--- config.mk ---
export PLATFORM = ihp-sg13g2
export DESIGN_NAME = simd2x_round_sched
export DESIGN_NICKNAME = d
export VERILOG_FILES = /design/src/rtl/bicubic_sched_pkg.sv /design/src/rtl/rr_arbiter.sv /design/src/rtl/simd2x_round_sched.sv
export SDC_FILE = /design/constraint.sdc
export NUM_CORES = 1
export LEC_CHECK = 0
export BUFFER_PORTS_ARGS = -buffer_cell sg13g2_buf_2
export CAP_MARGIN = 0
export CORE_MARGIN = 25
export CORE_UTILIZATION = 45
export CTS_BUF_LIST = sg13g2_buf_4
export CTS_CLUSTER_SIZE = 7
export DETAILED_ROUTE_END_ITERATION = 8
export GPL_ROUTABILITY_DRIVEN = 0
export PLACE_DENSITY = 0.85
export SLEW_MARGIN = 15
export SYNTH_ARGS = -nofsm -noshare
export SYNTH_HDL_FRONTEND = slang
export SYNTH_SLANG_ARGS = --single-unit
--- constraint.sdc ---
create_clock -name clk -period 1.45 [get_ports clk]
set_input_delay 0.0725 -clock clk [delete_from_list [all_inputs] [get_ports clk]]
set_output_delay 0.0725 -clock clk [all_outputs]
set_load 0.02 [all_outputs]
--- src/rtl/bicubic_sched_pkg.sv ---
// bicubic_sched_pkg: shared FSM states, tag type and ID width helper for the round scheduler.
package bicubic_sched_pkg;
  typedef enum logic [1:0] {INIT, RUN, DRAIN} sched_state_t;
  localparam int MAX_ID_W = 3;
  typedef struct packed {
    logic                v;
    logic [MAX_ID_W-1:0] id;
  } tag_t;
  function automatic int id_w(input int n);
    return (n < 2) ? 1 : $clog2(n);
  endfunction
endpackage

--- src/rtl/rr_arbiter.sv ---
// rr_arbiter: one-hot round-robin grant; SIMD2X_SCHED_PRIO_EN gives requester 0 strict priority.
module rr_arbiter
  import bicubic_sched_pkg::*;
#(
  parameter int NUM_REQ = 4,
  parameter int ID_W    = id_w(NUM_REQ)
) (
  input  logic               clk,
  input  logic               aresetn,
  input  logic [NUM_REQ-1:0] req,
  output logic [NUM_REQ-1:0] gnt,
  output logic [ID_W-1:0]    gnt_id
);
`ifdef SIMD2X_SCHED_PRIO_EN
  localparam bit PRIO = 1'b1;
`else
  localparam bit PRIO = 1'b0;
`endif
  logic [ID_W-1:0] last;
  logic            hit;
  int              j;
  always_comb begin
    gnt    = '0;
    gnt_id = '0;
    j      = 0;
    hit    = PRIO && req[0];
    gnt[0] = hit;
    for (int k = 1; k <= NUM_REQ; k++) begin
      j = (int'(last) + k) % NUM_REQ;
      if (!hit && req[j[ID_W-1:0]] && !(PRIO && j == 0)) begin
        gnt[j[ID_W-1:0]] = 1'b1;
        gnt_id           = j[ID_W-1:0];
        hit              = 1'b1;
      end
    end
  end
  // priority grants to requester 0 leave the rotation of the others untouched
  always_ff @(posedge clk or negedge aresetn)
    if (!aresetn) last <= ID_W'(NUM_REQ - 1);
    else if (|gnt && !(PRIO && gnt[0])) last <= gnt_id;
endmodule

--- src/rtl/simd2x_round_sched.sv ---
// simd2x_round_sched: shares one simd2x_round unit among NUM_REQ requesters with tag tracking.
// Option: SIMD2X_SCHED_PRIO_EN makes requester 0 strict-priority (see rr_arbiter).
module simd2x_round_sched
  import bicubic_sched_pkg::*;
#(
  parameter int NUM_REQ        = 4,
  parameter int INPUT_WIDTH    = 48,
  parameter int OUTPUT_WIDTH   = 9,
  parameter int ROUND_LATENCY  = 2,
  parameter int DSP_RST_CYCLES = 4,
  parameter int ID_W           = id_w(NUM_REQ)
) (
  input  logic                           clk,
  input  logic                           aresetn,
  input  logic [NUM_REQ-1:0]             req_valid,
  output logic [NUM_REQ-1:0]             req_ready,
  input  logic [NUM_REQ*INPUT_WIDTH-1:0] req_ch0,
  input  logic [NUM_REQ*INPUT_WIDTH-1:0] req_ch1,
  input  logic                           flush_req,
  output logic                           flush_done,
  output logic                           round_clken,
  output logic                           round_dsp_reset,
  output logic [INPUT_WIDTH-1:0]         round_rin_ch0,
  output logic [INPUT_WIDTH-1:0]         round_rin_ch1,
  input  logic [OUTPUT_WIDTH-1:0]        round_rout_ch0,
  input  logic [OUTPUT_WIDTH-1:0]        round_rout_ch1,
  output logic                           out_valid,
  input  logic                           out_ready,
  output logic [ID_W-1:0]                out_id,
  output logic [OUTPUT_WIDTH-1:0]        out_ch0,
  output logic [OUTPUT_WIDTH-1:0]        out_ch1,
  output logic                           busy
);
  localparam int CW = $clog2(DSP_RST_CYCLES + 1);
  sched_state_t           st, nxt;
  logic [CW-1:0]          cnt;
  logic                   adv, grant_en, iss_v, tag_busy;
  logic [ID_W-1:0]        iss_id, gnt_id;
  logic [NUM_REQ-1:0]     gnt;
  logic [INPUT_WIDTH-1:0] sel_ch0, sel_ch1;
  tag_t                   tag [ROUND_LATENCY];
  // the whole pipe (issue reg, unit, tags, output reg) moves as one when the output can accept
  assign adv             = st != INIT && (!out_valid || out_ready);
  assign grant_en        = st == RUN && !flush_req && adv;
  assign round_clken     = st == INIT || adv;
  assign round_dsp_reset = st == INIT;
  assign req_ready       = gnt;
  assign busy            = iss_v || tag_busy || out_valid;
  rr_arbiter #(.NUM_REQ(NUM_REQ), .ID_W(ID_W)) u_arb (
    .clk    (clk),
    .aresetn(aresetn),
    .req    (grant_en ? req_valid : '0),
    .gnt    (gnt),
    .gnt_id (gnt_id)
  );
  always_comb begin
    sel_ch0  = '0;
    sel_ch1  = '0;
    tag_busy = 1'b0;
    for (int i = 0; i < NUM_REQ; i++)
      if (gnt[i]) begin
        sel_ch0 = req_ch0[i*INPUT_WIDTH +: INPUT_WIDTH];
        sel_ch1 = req_ch1[i*INPUT_WIDTH +: INPUT_WIDTH];
      end
    for (int i = 0; i < ROUND_LATENCY; i++) tag_busy = tag_busy | tag[i].v;
  end
  always_comb begin
    nxt        = st;
    flush_done = 1'b0;
    if (st == INIT) nxt = (cnt == CW'(DSP_RST_CYCLES - 1)) ? RUN : INIT;
    else if (st == RUN) nxt = flush_req ? DRAIN : RUN;
    else if (!busy) begin
      nxt        = RUN;
      flush_done = 1'b1;
    end
  end
  always_ff @(posedge clk or negedge aresetn)
    if (!aresetn) begin
      st  <= INIT;
      cnt <= '0;
    end else begin
      st  <= nxt;
      cnt <= (st == INIT) ? cnt + 1'b1 : '0;
    end
  // last tag stage lines up with round_rout_* so the output reg captures id and data together
  always_ff @(posedge clk or negedge aresetn)
    if (!aresetn) begin
      iss_v         <= 1'b0;
      iss_id        <= '0;
      round_rin_ch0 <= '0;
      round_rin_ch1 <= '0;
      for (int i = 0; i < ROUND_LATENCY; i++) tag[i] <= '0;
      out_valid     <= 1'b0;
      out_id        <= '0;
      out_ch0       <= '0;
      out_ch1       <= '0;
    end else if (adv) begin
      iss_v         <= |gnt;
      iss_id        <= gnt_id;
      round_rin_ch0 <= sel_ch0;
      round_rin_ch1 <= sel_ch1;
      tag[0]        <= '{v: iss_v, id: MAX_ID_W'(iss_id)};
      for (int i = 1; i < ROUND_LATENCY; i++) tag[i] <= tag[i-1];
      out_valid     <= tag[ROUND_LATENCY-1].v;
      out_id        <= tag[ROUND_LATENCY-1].id[ID_W-1:0];
      out_ch0       <= round_rout_ch0;
      out_ch1       <= round_rout_ch1;
    end
endmodule

==> impl_metrics.ini, run 1 <==
[outcome]
outcome = finished, violations left
violations = max-fanout violations, negative setup slack

[detailed_routing]
vias = 14000
drt_iter0_drc = 2381
wl_per_cell_um = 51.6
dr.pass1.iters = 5
avgViaCountPerCell = 7.80
drc = 0
ant_nets = 0
routed_wl_um = 92600

[die]
taps = 0
die_h_um = 219
dieArea_sq_um = 47900
io_pins = 535
coreArea_sq_um = 27900
rows = 44
die_x_um = 219
start_util_pct = 45.9

[global_routing]
grt_pass1_vias = 11200
grt_pass1_wl_um = 101000
grt_max_degree = 17
grtUsageTotal_pct = 19.5
antenna_found_initial = 1
overflow = 0

[pwr]
pwr-share-clk_pct = 13.8
p_leak_uw = 0.498
intPower_uw = 11800
switching_power_uw = 7000
switching_share_pct = 37.3
p_per_area_nw_per_um2 = 707
comb_power_share_pct = 43.7
worst_ir_drop_vdd_mv = 16.1
pwr-share-seq_pct = 42.5

[yosys]
synth_cell_types = 31
avgSynthCellArea_sq_um = 18.8
yosys.area.top_type_share_pct = 50.8
yosys_warnings = 1
synthTopCellsByArea = dfrbpq_1 51%, a221oi_1 11%, a22oi_1 8.6%
synth.most_common_cell = dfrbpq_1
synthCells = 683
syn_area_sq_um = 12800
synth_seq_cells = 133
syn_nets = 1093
synth_area_leader_cell = dfrbpq_1
ys.flop_type = dfrbpq_1
ys_top_cells_by_count = 133 x dfrbpq_1, 102 x a22oi_1, 101 x o21ai_1, 98 x a221oi_1, 98 x and2_1
synth.yosys.seq_area_share_pct = 50.8

[setup_path]
required_ns = 1.67
critical_path.startpoint = req_valid[2]
critical-path-max-stage-delay_ns = 0.37
reg2reg_to = round_rin_ch1[12]
crit_end = round_rin_ch1[24]
cpMostUsedCell = buf_1
endpoint_kind = flop
critPathSlowestCell = dlygate4sd3_1
timing.rr.start = u_arb.last[1]
reg2reg_depth = 8
cp-start-kind = input pin
rrSetupSlack_ns = -0.23
cp_cell_sequence = dlygate4sd3_1 -> buf_2 -> o21ai_1 -> nand2_1 -> a21oi_2 -> buf_1 -> buf_8 -> buf_1 -> buf_1 -> a22oi_1 -> o21ai_1
cp.arrival_ns = 1.92
path_class = input pin to flop
path_max_fanout = 7

[timing]
drv_fanout = 1
worst_slack_ns = -0.251
finalMaxSlewViolations = 0
setup_viol = 95
rsz0062_at_grt = yes
worst_pin_slew_ns = 0.320
holdWs_ns = 0.0323
fin_crit_ns = 1.70
hold_viol_final = 0
timing.final.crit_share_pct = 117
skew_ns = 0.0210
fmax_mhz = 588
max_slew_margin_pct = 87.2

[finish]
final_area_sq_um = 26500
drive_gt1_share_pct = 38.1
area_growth_pct = 107
finalNetCount = 2202

[place]
pre_cts_ws_ns = -0.00482
post_dp_cell_area_sq_um = 18100
io_buffers = 534
dpl.hpwl_um = 43200

[clock_tree]
cts_root_buffer = buf_4
clkTransAtPathRegs_ns = 0.05
cts_made_buffers = 49
cts_max_path_buffers = 3
cts_tree = done
cts.sinks = 133
clkLatencyLatePin_ns = 0.42
htree_levels = 5

[job]
maxCapViolCount = 0

[min_path]
hp-class = input pin to flop
-- worst min-delay path by stage --
stage	slack (ns)	startpoint	to	cells past startpoint
2_1_floorplan	0.15	flush_req	st[0]	1
3_3_place_gp	0.26	flush_req	st[0]	2
3_5_place_dp	0.26	flush_req	st[0]	2
4_1_cts	-0.11	req_ch1[47]	round_rin_ch1[47]	3
5_1_grt	0.01	req_ch1[110]	round_rin_ch1[14]	3
6_report	0.03	req_ch1[110]	round_rin_ch1[14]	3
-- cell type report --
cell class / instances / area (sq um)
inverter: 9 / 54.4
timing repair buffer: 1132 / 13900
fill: 433 / 1430
multi-input combinational: 467 / 5240
antenna: 1 / 5.44
sequential: 133 / 6520
clock buffer: 49 / 711
clock inverter: 5 / 27.2
-- metrics by stage --
stage / TNS [ns] / util (%) / power (uW) / std cells
global route: -8.63 / 94.9 / 19000 / 1796
floorplan: 0 / - / 10800 / 683
global placement: 0 / 64.9 / 13300 / 1296
finish: -6.72 / 94.9 / 18800 / 1796
detailed placement: -0.00482 / 64.9 / 13500 / 1296
CTS: 0 / 84.1 / 16300 / 1632
-- placed cells by master, fill, tap and decap left out, types with 2 or more instances in the layout --
cell	instances
a21oi_1	3
dfrbpq_2	4
dfrbpq_1	129
buf_16	11
a22oi_1	102
o21ai_1	101
buf_4	61
buf_2	566
nand2_1	14
mux2_1	26
or2_1	2
and2_1	97
nor4_2	2
a21o_1	3
nand3b_1	2
inv_1	13
a221oi_1	98
buf_1	107
buf_8	33
dlygate4sd3_1	403
nor2_1	5
-- worst max-delay path: cells and delay by family --
family          cells  cell delay, ns
compound gates      4            0.75
simple gates        1            0.15
buf+inv             6            0.93
-- timing repair --
item                                    4_1_cts  5_1_grt
hold buffers                                273      133
gates cloned                                  0        0
pin swaps                                     4       29
setup buffers                                10       35
hold endpoints to repair                    121       94
endpoints found under the setup margin        4      104
gates resized for setup                      14       82
-- logic make-up (layout without fill, tap and decap cells) --
| family | count (synthesis) | after routing | share of synthesized area (%) |
|---|---|---|---|
| flops | 133 | 133 | 50.8 |
| mux | 26 | 26 | 3.68 |
| simple gates | 130 | 130 | 9.34 |
| xor+xnor | 2 | 2 | 0.226 |
| other cells | 0 | 1 | 0 |
| buf+inv | 83 | 1195 | 8.32 |
| compound gates | 309 | 309 | 27.6 |
-- per-layer routing --
metal / track usage (%) / routed length [um]
Metal2: 49.5 / 35500
Metal3: 26.0 / 34300
Metal4: 5.47 / 21700
Metal5: 0.102 / 1210
-- flip-flops by register name, indices dropped and copies added, names as in the netlist --
| signal | flops |
|---|---|
| out_ch0 | 9 |
| u_arb.last | 2 |
| cnt | 3 |
| iss_v | 1 |
| st | 2 |
| iss_id | 2 |
| out_valid | 1 |
| out_ch1 | 9 |
| out_id | 2 |
| round_rin_ch0 | 48 |
| tag | 6 |
| round_rin_ch1 | 48 |
-- power groups by stage --
stage	clock, uW	sequential, uW	combinational [uW]
after global placement	0	7580	5760
after floorplan	0	8260	2560
after global routing	2660	7980	8360
after detailed placement	0	7630	5880
after CTS	2250	7590	6480
final	2590	7970	8190
Power figures use the tool's default switching activity.
==> run 2: changes to the inputs <==
HOLD_SLACK_MARGIN = 0.12   (was unset)
==> run 2 against run 1 <==
  * The flow still finishes with violations (max-fanout violations, negative setup slack)
  * Count of clock-buffer cells in the layout is the same
  * Sequential share of layout area shrank 0.48 points
  * Clock power grew 5%
  * Critical path type is now flop to flop
  * Largest power group unchanged
  * Sequential cell count is the same
  * Worst setup slack lost 0.23 ns
  * Highest routed layer unchanged
  * First-iteration DRC count grew 29%
  * Combinational power grew 7.9%
  * Global-route usage grew 0.081 points
  * Final cell count grew 0.39%
  * Sequential power grew 1%
  * Power grew 4.5%
==> impl_metrics.ini, run 2 (synthesis results as in run 1) <==
[pwr]
p_leak_uw = 0.499
pwr-share-seq_pct = 41.1
switching_power_uw = 7740
switching_share_pct = 39.5
worst_ir_drop_vdd_mv = 6.13
comb_power_share_pct = 45.1
pwr-share-clk_pct = 13.8
p_per_area_nw_per_um2 = 725
intPower_uw = 11900

[outcome]
violations = max-fanout violations, negative setup slack
outcome = finished, violations left

[timing]
worst_slack_ns = -0.480
setup_viol = 108
skew_ns = 0.0432
rsz0062_at_grt = yes
finalMaxSlewViolations = 0
worst_pin_slew_ns = 0.373
drv_fanout = 1
hold_viol_final = 0
fmax_mhz = 518
timing.final.crit_share_pct = 133
max_slew_margin_pct = 85.1
fin_crit_ns = 1.93

[detailed_routing]
drt_iter0_drc = 3083
drc = 0
routed_wl_um = 106000
wl_metal3_um = 36800
dr.pass1.iters = 5
wl_metal2_um = 38100
wl_metal4_um = 29400
ant_nets = 0
wl_per_cell_um = 59.0
avgViaCountPerCell = 8.27
vias = 14900

[setup_path]
cp_cell_sequence = nor2b_2 -> nand3b_1 -> nor4_2 -> buf_2 -> buf_2 -> buf_8 -> buf_16 -> buf_16 -> a221oi_1 -> o21ai_1
critPathSlowestCell = nor4_2
required_ns = 1.69
reg2reg_to = round_rin_ch0[25]
path_max_fanout = 8
cp-start-kind = flop
crit_buf_inv = 5
path_class = flop to flop
reg2reg_depth = 10
endpoint_kind = flop
rrSetupSlack_ns = -0.48
cp.arrival_ns = 2.17
timing.rr.start = st[0]
critical-path-max-stage-delay_ns = 0.30
cp_top_family = simple AND/OR/NAND/NOR gates

[die]
io_pins = 535
die_x_um = 219
rows = 44
start_util_pct = 45.9
taps = 0
dieArea_sq_um = 47900
die_h_um = 219
coreArea_sq_um = 27900

[min_path]
hp-class = input pin to flop
min-delay-start = req_ch0[54]
min_path_cells = 4
hold_end = round_rin_ch0[6]

[global_routing]
grt_max_degree = 17
grt_pass1_wl_um = 101000
grt_pass1_vias = 11200
antenna_found_initial = 1
overflow = 0
grtUsageTotal_pct = 19.5

[place]
dpl.hpwl_um = 43200
dp_cells = 1296
pre_cts_ws_ns = -0.00482
io_buffers = 534

[clock_tree]
cts_tree = done
cts.sinks = 133
cts_max_path_buffers = 3
clkTransAtPathRegs_ns = 0.07
cts_made_buffers = 49
cts_root_buffer = buf_4
clkLatencyLatePin_ns = 0.44
htree_levels = 5

[finish]
fillers = 330
area_growth_pct = 111
finalNetCount = 2208
fin_cells = 1803
drive_gt1_share_pct = 38.2
final_common_cell = buf_2
largestRegisters = round_rin_ch0: 48 flops, round_rin_ch1: 48 flops
layout_common_cells = 566 x buf_2, 412 x dlygate4sd3_1, 131 x dfrbpq_1

[job]
maxCapViolCount = 0
[run 2: cell types whose count changed in the layout (fill, tap and decap cells not counted), moves of 2 or more]
cell           before  now
dfrbpq_1          129  131
buf_1             107   99
dlygate4sd3_1     403  412
buf_8              33   23
dfrbpq_2            4    2
buf_16             11   25
[run 2: power groups by stage]
| stage | clock, uW | sequential (uW) | combinational (uW) |
|---|---|---|---|
| finish | 2710 | 8050 | 8840 |
| global route | 2720 | 8040 | 8880 |
| CTS | 2250 | 7590 | 6490 |
| detailed placement | 0 | 7630 | 5880 |
| global placement | 0 | 7580 | 5760 |
| floorplan | 0 | 8260 | 2560 |
[run 2: layout make-up]
type	count	area (sq um)	share of cell area (%)
multi-input combinational	467	5250	19.4
clock buffer	49	711	2.63
sequential	133	6520	24.1
clock inverter	5	27.2	0.101
antenna	2	10.9	0.0403
timing repair buffer	1138	14400	53.5
inverter	9	54.4	0.201
[run 2: repair_timing]
action                     in CTS  in global routing
setup endpoints to repair       4                103
hold endpoints to repair      125                 96
hold buffers                  273                141
pin swaps                       4                 83
setup buffers                  10                 33
gates resized for setup        14                108
[run 2: worst max path at each step]
stage	from	to	slack, ns	depth (start not counted)
detailed placement	st[0]	round_rin_ch0[1]	-0.005	8
global placement	st[0]	round_rin_ch0[43]	0.07	7
floorplan	st[0]	round_rin_ch0[20]	0.31	9
finish	st[0]	round_rin_ch0[25]	-0.48	10
global route	st[0]	round_rin_ch0[19]	-0.45	10
CTS	u_arb.last[1]	req_ready[2]	0.009	7
[run 2: through the flow]
step	TNS (ns)	hold slack (ns)	area [sq um]	total power (uW)	util [%]
floorplan	0	0.152	12800	10800	-
global placement	0	0.263	18100	13300	64.9
detailed placement	-0.00482	0.257	18100	13500	64.9
CTS	0	-0.114	23500	16300	84.1
global route	-34.14	0.209	27000	19600	96.7
finish	-34.05	0.239	27000	19600	96.7
[run 2: tightest hold or removal path, cell delays in order]
cell and delay (ns):
dlygate4sd3_1 0.35, buf_2 0.08, a221oi_1 0.07, o21ai_1 0.04
[run 2: layer usage]
layer	vias up	GRT usage (%)	share of wire [%]
Metal4	359	5.45	28
Metal5	-	0.0290	1.9
Metal3	2694	26.5	35
Metal2	6838	49.4	36
Metal1	5011	-	-
==> run 3: changes to the inputs <==
PLACE_DENSITY = 0.83   (was 0.85)
==> run 3 against run 2 <==
  * The run still ends with max-fanout violations, negative setup slack unresolved
  * Cell area is 0.70% higher
  * Clock skew fell by 0.016 ns
  * Clock power shrank 3%
  * Non-clock buffer count is the same
  * Sequential share of layout area shrank 0.17 points
  * Sequential cell count unchanged
  * Count of clock-buffer cells in the layout stayed put
  * Worst setup slack better by 0.13 ns
  * Critical endpoint is now round_rin_ch1[30]
  * Largest cell class unchanged
==> impl_metrics.ini, run 3 (synthesis results as in run 1) <==
[outcome]
outcome = finished, violations left
violations = max-fanout violations, negative setup slack

[finish]
largestRegisters = round_rin_ch0: 48 flops, round_rin_ch1: 48 flops
regArea_sq_um = 6520
layout_common_cells = 564 x buf_2, 412 x dlygate4sd3_1, 131 x dfrbpq_1
drive_gt1_share_pct = 39.2
finalNetCount = 2208
final_common_cell = buf_2
final_area_sq_um = 27200
multi_input_area_sq_um = 5250
fillers = 243
area_growth_pct = 112

[detailed_routing]
ant_nets = 0
routed_wl_um = 103000
drc = 0
vias = 14800
dr.pass1.iters = 6
drt_iter0_drc = 2509
wl_per_cell_um = 57.1
avgViaCountPerCell = 8.19

[timing]
timing.final.crit_share_pct = 124
worst_pin_slew_ns = 0.350
tns_ns = -23.14
max_slew_margin_pct = 86.0
worst_slack_ns = -0.350
fin_crit_ns = 1.80
setup_viol = 125
skew_ns = 0.0269
drv_fanout = 1
finalMaxSlewViolations = 0
hold_viol_final = 0
rsz0062_at_grt = yes
fmax_mhz = 555

[place]
dpl.hpwl_um = 43300
post_dp_cell_area_sq_um = 18100
io_buffers = 534

[die]
coreArea_sq_um = 27900
die_x_um = 219
dieArea_sq_um = 47900
start_util_pct = 45.9
io_pins = 535
rows = 44
die_h_um = 219
taps = 0

[clock_tree]
clkTransAtPathRegs_ns = 0.05
cts_tree = done
htree_levels = 5
cts_root_buffer = buf_4
cts_made_buffers = 49
cts.sinks = 133
clkLatencyLatePin_ns = 0.41
cts_max_path_buffers = 3

[setup_path]
required_ns = 1.70
cpMostUsedCell = buf_1
timing.rr.start = st[1]
reg2reg_depth = 9
path_class = flop to flop
rrSetupSlack_ns = -0.35
crit_end = round_rin_ch1[30]
critical-path-max-stage-delay_ns = 0.23
crit_buf_inv = 4
reg2reg_to = round_rin_ch1[30]
cp_top_family = buffers and inverters
cp_cell_sequence = buf_1 -> or2_1 -> nand2_1 -> buf_4 -> buf_1 -> buf_2 -> and2_1 -> a221oi_1 -> o21ai_1
cp-start-kind = flop
critPathSlowestCell = dfrbpq_1
endpoint_kind = flop
critical_path.startpoint = st[1]
path_max_fanout = 7
cp_num_cells = 9
cp.arrival_ns = 2.05

[min_path]
hp-class = input pin to flop

[pwr]
worst_ir_drop_vdd_mv = 14.7
p_leak_uw = 0.507
p_per_area_nw_per_um2 = 726

[global_routing]
overflow = 0
grt_pass1_wl_um = 100000
grt_pass1_vias = 11200
grt_max_degree = 17
grtUsageTotal_pct = 19.4
antenna_found_initial = 1

[job]
maxCapViolCount = 0
==> run 3: cell count changes in the layout (fill, tap and decap cells not counted) <==
| cell | delta |
|---|---|
| antennanp | -1 |
| buf_1 | -19 |
| buf_16 | -6 |
| buf_2 | -2 |
| buf_4 | +1 |
| buf_8 | +26 |
| nand2b_1 | +1 |
| nand2b_2 | -1 |
==> run 3: report_power, final <==
group	internal, uW	switching [uW]
Combinational	3820	5240
Clock	1250	1390
Sequential	7060	993
==> run 3: stage by stage <==
| stage | total power, uW | hold slack (ns) | std cells | setup slack, ns | util [%] |
|---|---|---|---|---|---|
| 6_report | 19700 | 0.266 | 1802 | -0.350 | 97.4 |
| 5_1_grt | 19800 | 0.246 | 1802 | -0.346 | 97.4 |
| 4_1_cts | 16300 | -0.118 | 1627 | -0.0113 | 84.4 |
| 3_5_place_dp | 13500 | 0.265 | 1291 | -0.0326 | 64.9 |
| 3_3_place_gp | 13300 | 0.265 | 1290 | 0.0729 | 64.9 |
| 2_1_floorplan | 10800 | 0.152 | 683 | 0.313 | - |
==> run 3: routing by layer <==
| metal | global-route usage, % | vias up | routed length [um] |
|---|---|---|---|
| Metal5 | 0.0145 | - | 1630 |
| Metal4 | 6.15 | 291 | 26400 |
| Metal3 | 26.8 | 2592 | 36500 |
| Metal2 | 47.5 | 6861 | 38400 |
| Metal1 | - | 5012 | - |
==> run 3: worst register-to-register path: stages, from the launching register on <==
cell and delay (ns):
dfrbpq_1 0.23, buf_1 0.18, or2_1 0.15, nand2_1 0.14, buf_4 0.15, buf_1 0.14, buf_2 0.15, and2_1 0.12
a221oi_1 0.21, o21ai_1 0.19
==> run 3: layout make-up <==
type                            instances  area share [%]
Multi-Input combinational cell        467            19.3
Inverter                                9           0.200
Timing Repair Buffer                 1138            53.8
Clock inverter                          5           0.100
Clock buffer                           49            2.61
Sequential cell                       133            24.0
Antenna cell                            1          0.0200
==> run 3: how the worst min path moves through the flow <==
stage / startpoint / end / cells past startpoint
2_1_floorplan: flush_req / st[0] / 1
3_3_place_gp: flush_req / st[0] / 2
3_5_place_dp: flush_req / st[0] / 2
4_1_cts: req_ch0[14] / round_rin_ch0[14] / 3
5_1_grt: round_rout_ch0[3] / out_ch0[3] / 3
6_report: req_ch1[147] / round_rin_ch1[3] / 4
==> run 3: timing repair <==
| action | CTS | global route |
|---|---|---|
| hold buffers | 272 | 141 |
| setup endpoints to repair | 11 | 90 |
| pin swaps | 4 | 103 |
| resized for setup | 21 | 137 |
| setup buffers | 13 | 38 |
| hold endpoints to repair | 138 | 96 |
